File: config.mk
export PLATFORM = asap7
export DESIGN_NAME = seq_divider_restoring
export DESIGN_NICKNAME = d
export VERILOG_FILES = /design/src/rtl/seq_divider_restoring.sv
export SDC_FILE = /design/constraint.sdc
export NUM_CORES = 1
export LEC_CHECK = 0
export ABC_AREA = 0
export CAP_MARGIN = 30
export CELL_PAD_IN_SITES_DETAIL_PLACEMENT = 1
export CELL_PAD_IN_SITES_GLOBAL_PLACEMENT = 1
export CORE_MARGIN = 2
export CORE_UTILIZATION = 44
export CORNER = TC
export DETAILED_ROUTE_END_ITERATION = 8
export DONT_BUFFER_PORTS = 1
export MAX_ROUTING_LAYER = M5
export PLACE_DENSITY = 0.8
export SETUP_SLACK_MARGIN = 2.0
export SYNTH_ARGS = -nofsm -noshare
export SYNTH_HDL_FRONTEND = slang
export SYNTH_SLANG_ARGS = --single-unit
File: constraint.sdc
# times in ps, capacitances in fF
create_clock -name clk -period 290 [get_ports clk]
set_input_delay 58 -clock clk [delete_from_list [all_inputs] [get_ports clk]]
set_output_delay 58 -clock clk [all_outputs]
set_load 5 [all_outputs]
File: src/rtl/seq_divider_restoring.sv
// seq_divider_restoring: multi-cycle unsigned restoring divider, one quotient bit per clock; DIV_SELFCHECK_EN adds a q*d+r==dividend check_err output
module seq_divider_restoring #(
  parameter int VW = 4,
  parameter int DW = 2 * VW
) (
  input  logic          clk,
  input  logic          rst,
  input  logic          start,
  input  logic [DW-1:0] dividend,
  input  logic [VW-1:0] divisor,
  output logic          busy,
  output logic          done,
  output logic [DW-1:0] quotient,
  output logic [VW-1:0] remainder,
  output logic          div_by_zero
`ifdef DIV_SELFCHECK_EN
  ,
  output logic          check_err
`endif
);
  localparam logic [1:0] IDLE = 2'd0, RUN = 2'd1, DONE = 2'd2;
  localparam int CW = $clog2(DW + 1);
  logic [1:0]    state;
  logic [CW-1:0] cnt;
  logic [DW-1:0] dq;
  logic [VW-1:0] dsr;
  logic [VW:0]   prem, sh, trial;
  logic          dbz, accept;
  assign accept = start && state != RUN;
  assign busy   = state == RUN;
  always_comb begin
    sh    = {prem[VW-1:0], dq[DW-1]};
    trial = sh - {1'b0, dsr};
  end
`ifdef DIV_SELFCHECK_EN
  localparam int PW = DW + VW;
  logic [DW-1:0] dvd_l;
  logic [PW-1:0] prod;
  logic          chk;
  always_comb begin
    prod = PW'(dq) * PW'(dsr) + PW'(prem[VW-1:0]);
    chk  = !dbz && prod != PW'(dvd_l);
  end
`endif
  // Results reach the outputs on the edge that raises done, so a start taken in DONE never disturbs them early
  always_ff @(posedge clk) begin
    if (rst) begin
      state       <= IDLE;
      cnt         <= '0;
      dq          <= '0;
      dsr         <= '0;
      prem        <= '0;
      dbz         <= 1'b0;
      done        <= 1'b0;
      quotient    <= '0;
      remainder   <= '0;
      div_by_zero <= 1'b0;
`ifdef DIV_SELFCHECK_EN
      dvd_l       <= '0;
      check_err   <= 1'b0;
`endif
    end else begin
      done <= state == DONE;
      if (state == DONE) begin
        quotient    <= dq;
        remainder   <= prem[VW-1:0];
        div_by_zero <= dbz;
`ifdef DIV_SELFCHECK_EN
        check_err   <= chk;
`endif
      end
      if (accept) begin
        dsr   <= divisor;
        cnt   <= CW'(DW);
        dbz   <= divisor == '0;
        dq    <= divisor == '0 ? '1 : dividend;
        prem  <= divisor == '0 ? {1'b0, dividend[VW-1:0]} : '0;
        state <= divisor == '0 ? DONE : RUN;
`ifdef DIV_SELFCHECK_EN
        dvd_l <= dividend;
`endif
      end else if (state == RUN) begin
        prem <= trial[VW] ? sh : trial;
        dq   <= {dq[DW-2:0], !trial[VW]};
        cnt  <= cnt - 1'b1;
        if (cnt == CW'(1)) state <= DONE;
      end else if (state == DONE) begin
        state <= IDLE;
      end
    end
  end
endmodule

==> impl_metrics.env <==
export IMPL_status="finished with violations"
export IMPL_violations="setup timing"
export IMPL_synth_top_cell_area_share=0.396
export IMPL_m4_usage=0.0303
export IMPL_dr_wl_m3_um=279
export IMPL_max_freq_ghz=3.23
export IMPL_powerDensity_nw_per_um2=12200
export IMPL_tightest_slew_ps=169
export IMPL_hold_end="prem[3]"
export IMPL_wl_per_cell_um=2.04
export IMPL_layout_cells_non_filler=292
export IMPL_start_util=0.464
export IMPL_post_route_min_period_ps=310
export IMPL_synth_adder_area_share=0.0150
export IMPL_cap_viol_max_count=0
export IMPL_ff_latch_area_um2=10.8
export IMPL_dp_cells=269
export IMPL_reg2reg_from="dsr[0]"
export IMPL_std_cell_rows=28
export IMPL_h_tree_depth=2
export IMPL_r2r_setup_slack_ps=-20
export IMPL_leakage_nw=26.8
export IMPL_track_usage=0.0692
export IMPL_wl_m2_um=227
export IMPL_final_util=0.536
export IMPL_grt_max_degree=30
export IMPL_ys_flop_type="DFFHQNx1"
export IMPL_fin_setup_tns_ps=-67.7
export IMPL_post_drt_via_cell_ratio=6.58
export IMPL_synth_compound_area_share=0.283
export IMPL_hold_start="rst"
export IMPL_finClkSkew_ps=5.76
export IMPL_cts_buffers=5
export IMPL_synth_area_top_cells="DFFHQNx1, OA211x2, AO21x1"
export IMPL_synth_comb_area_leader="compound AO/OA/AOI/OAI gates"
export IMPL_first_pass_iters=2
export IMPL_hp_class="input port to flop"
export IMPL_netlist_top_cell_by_area="DFFHQNx1"
export IMPL_place_area_um2=29.2
export IMPL_worstPathRequired_ps=333
export IMPL_netlist_instances=209
export IMPL_root_buffer="BUFx2"
export IMPL_final_hold_violation_count=0
export IMPL_endpoint_kind="flop"
export IMPL_ys_warn_count=1
export IMPL_cts_sinks=37
export IMPL_ant_nets=0
export IMPL_start_kind="flop"
export IMPL_avgSynthCellArea_um2=0.130
export IMPL_wl_m4_um=59
export IMPL_hold_worst_slack_ps=6.90
export IMPL_seq_area_frac_synth=0.396
export IMPL_grt_ovfl_total=0
export IMPL_cp_max_fo=4
export IMPL_synth_seq_cells=37
export IMPL_finalWirelength_um=596
export IMPL_cp_arrival_ps=353
export IMPL_coreArea_um2=58.8
export IMPL_grt_pass1_wl_um=917
export IMPL_clkTransAtPathRegs_ps=33
export IMPL_peakVddDrop_v=0.00270
export IMPL_place_gp_congestion=0.554
export IMPL_pre_cts_ws_ps=-16.2
export IMPL_die_y_um=11.9
export IMPL_die_w_um=11.9
export IMPL_reg2reg_depth=9
export IMPL_busiest_layer="M2"
export IMPL_syn_nets=226
export IMPL_regToRegEndpoint="prem[2]"
export IMPL_synth_distinct_cells=28
export IMPL_vias=1921
export IMPL_slew_violations=0
export IMPL_grt_pass1_vias=1778
export IMPL_final_area_um2=31.5
export IMPL_power_mw=0.384
export IMPL_period_share=1.07
export IMPL_drive_gt1_frac=0.403
export IMPL_crit_type="flop to flop"
export IMPL_cts_max_path_buffers=2
export IMPL_slew_headroom=0.472
export IMPL_diodes=0
export IMPL_port_buffers=0
export IMPL_final_nets=252
export IMPL_setup_viol=5
export IMPL_cts_tree="built"
export IMPL_die_area_um2=141
export IMPL_area_growth_pct=15.6
export IMPL_grtUsagem2=0.108
export IMPL_rsz0062_at_grt="yes"
export IMPL_use_m3=0.0996
export IMPL_clkLatencyLatePin_ps=54
export IMPL_synth_area_um2=27.3
export IMPL_drtIter0Drc=42
export IMPL_drc=0
export IMPL_synthSimpleGateAreaFrac=0.195
export IMPL_multi_input_area_um2=14.1
export IMPL_ios=30
export IMPL_dp_hpwl_um=425
export IMPL_synth_async_reset_ratio=0
export IMPL_n_fill_cell=413
export IMPL_min_path_cells=2
export IMPL_synth_xor_area_share=0.0176
export IMPL_setup_slack_ps=-19.9
## layer usage
| layer | part of all wire | up-vias |
|---|---|---|
| M1 | - | 765 |
| M2 | 0.38 | 1051 |
| M3 | 0.47 | 84 |
| M4 | 0.099 | 21 |
| M5 | 0.050 | 0 |
| M6 | 0 | 0 |
| M7 | 0 | - |
## sequential cells by signal (all words and copies together), names as in the netlist
register     flops
dq               8
quotient         8
cnt              4
dsr              4
prem             4
remainder        4
state            2
dbz              1
div_by_zero      1
done             1
## Yosys cell counts, drive strengths merged (5+ instances only)
library cell	instances
BUF	12
AND3	8
NAND2	17
AND2	6
OA211	27
AO21	18
INV	31
NOR2	8
OAI21	5
DFFHQN	37
OA21	5
AND4	6
OR3	5
AOI21	5
## layout make-up
type	instances	share of cell area
clock buffers	8	0.0268
inverters	31	0.0449
multi-input cells	129	0.447
flip-flops and latches	37	0.343
well taps	56	0.0518
repair buffers	31	0.0870
## cell families (layout without fill, tap and decap cells)
family / after synthesis / in the layout
AOI/OAI and AO/OA: 67 / 67
xor gates and xnor gates: 3 / 3
adders and majority gates: 2 / 2
buffers and inverters: 43 / 70
DFF: 37 / 37
and+or+nand+nor: 57 / 57
## placed cells by master, fill, tap and decap left out, drive strengths merged, types with 6 or more instances in the layout
cell / n
INV: 31
DFFHQN: 37
AND3: 8
AND2: 6
NAND2: 17
NOR2: 8
AO21: 18
AND4: 6
OA211: 27
BUF: 39
## how the worst max path moves through the flow
stage,end,slack [ps],startpoint
floorplan,prem[1],-22,dsr[0]
global placement,prem[1],-8,dsr[0]
detailed placement,prem[0],-16,dsr[0]
CTS,prem[2],-15,dsr[0]
global route,prem[2],-33,dsr[0]
finish,prem[2],-20,dsr[0]
## report_power, final
| part | internal (mW) | total [mW] | leakage (nW) | switching, mW |
|---|---|---|---|---|
| Sequential | 0.168 | 0.177 | 8.35 | 0.00953 |
| Combinational | 0.0520 | 0.107 | 17.4 | 0.0549 |
| Clock | 0.0496 | 0.100 | 1.02 | 0.0507 |
| Total | 0.269 | 0.384 | 26.8 | 0.115 |
## what timing repair did
action / CTS / global route
pin swaps: 7 / 0
hold buffers: 1 / 1
resized for setup: 2 / 2
endpoints found under the setup margin: 6 / 6
setup buffers: 12 / 1
hold endpoints to repair: 2 / 1
## worst max-delay path: stages (launching register included)
cell      delay, ps
DFFHQNx1         61
INVx1            16
AND2x2           23
FAx1             24
AND2x2           29
AO221x2          45
BUFx3            24
AOI21x1          17
OA211x2          33
OA31x2           26
No activity file was read; power rests on OpenSTA's default activity.
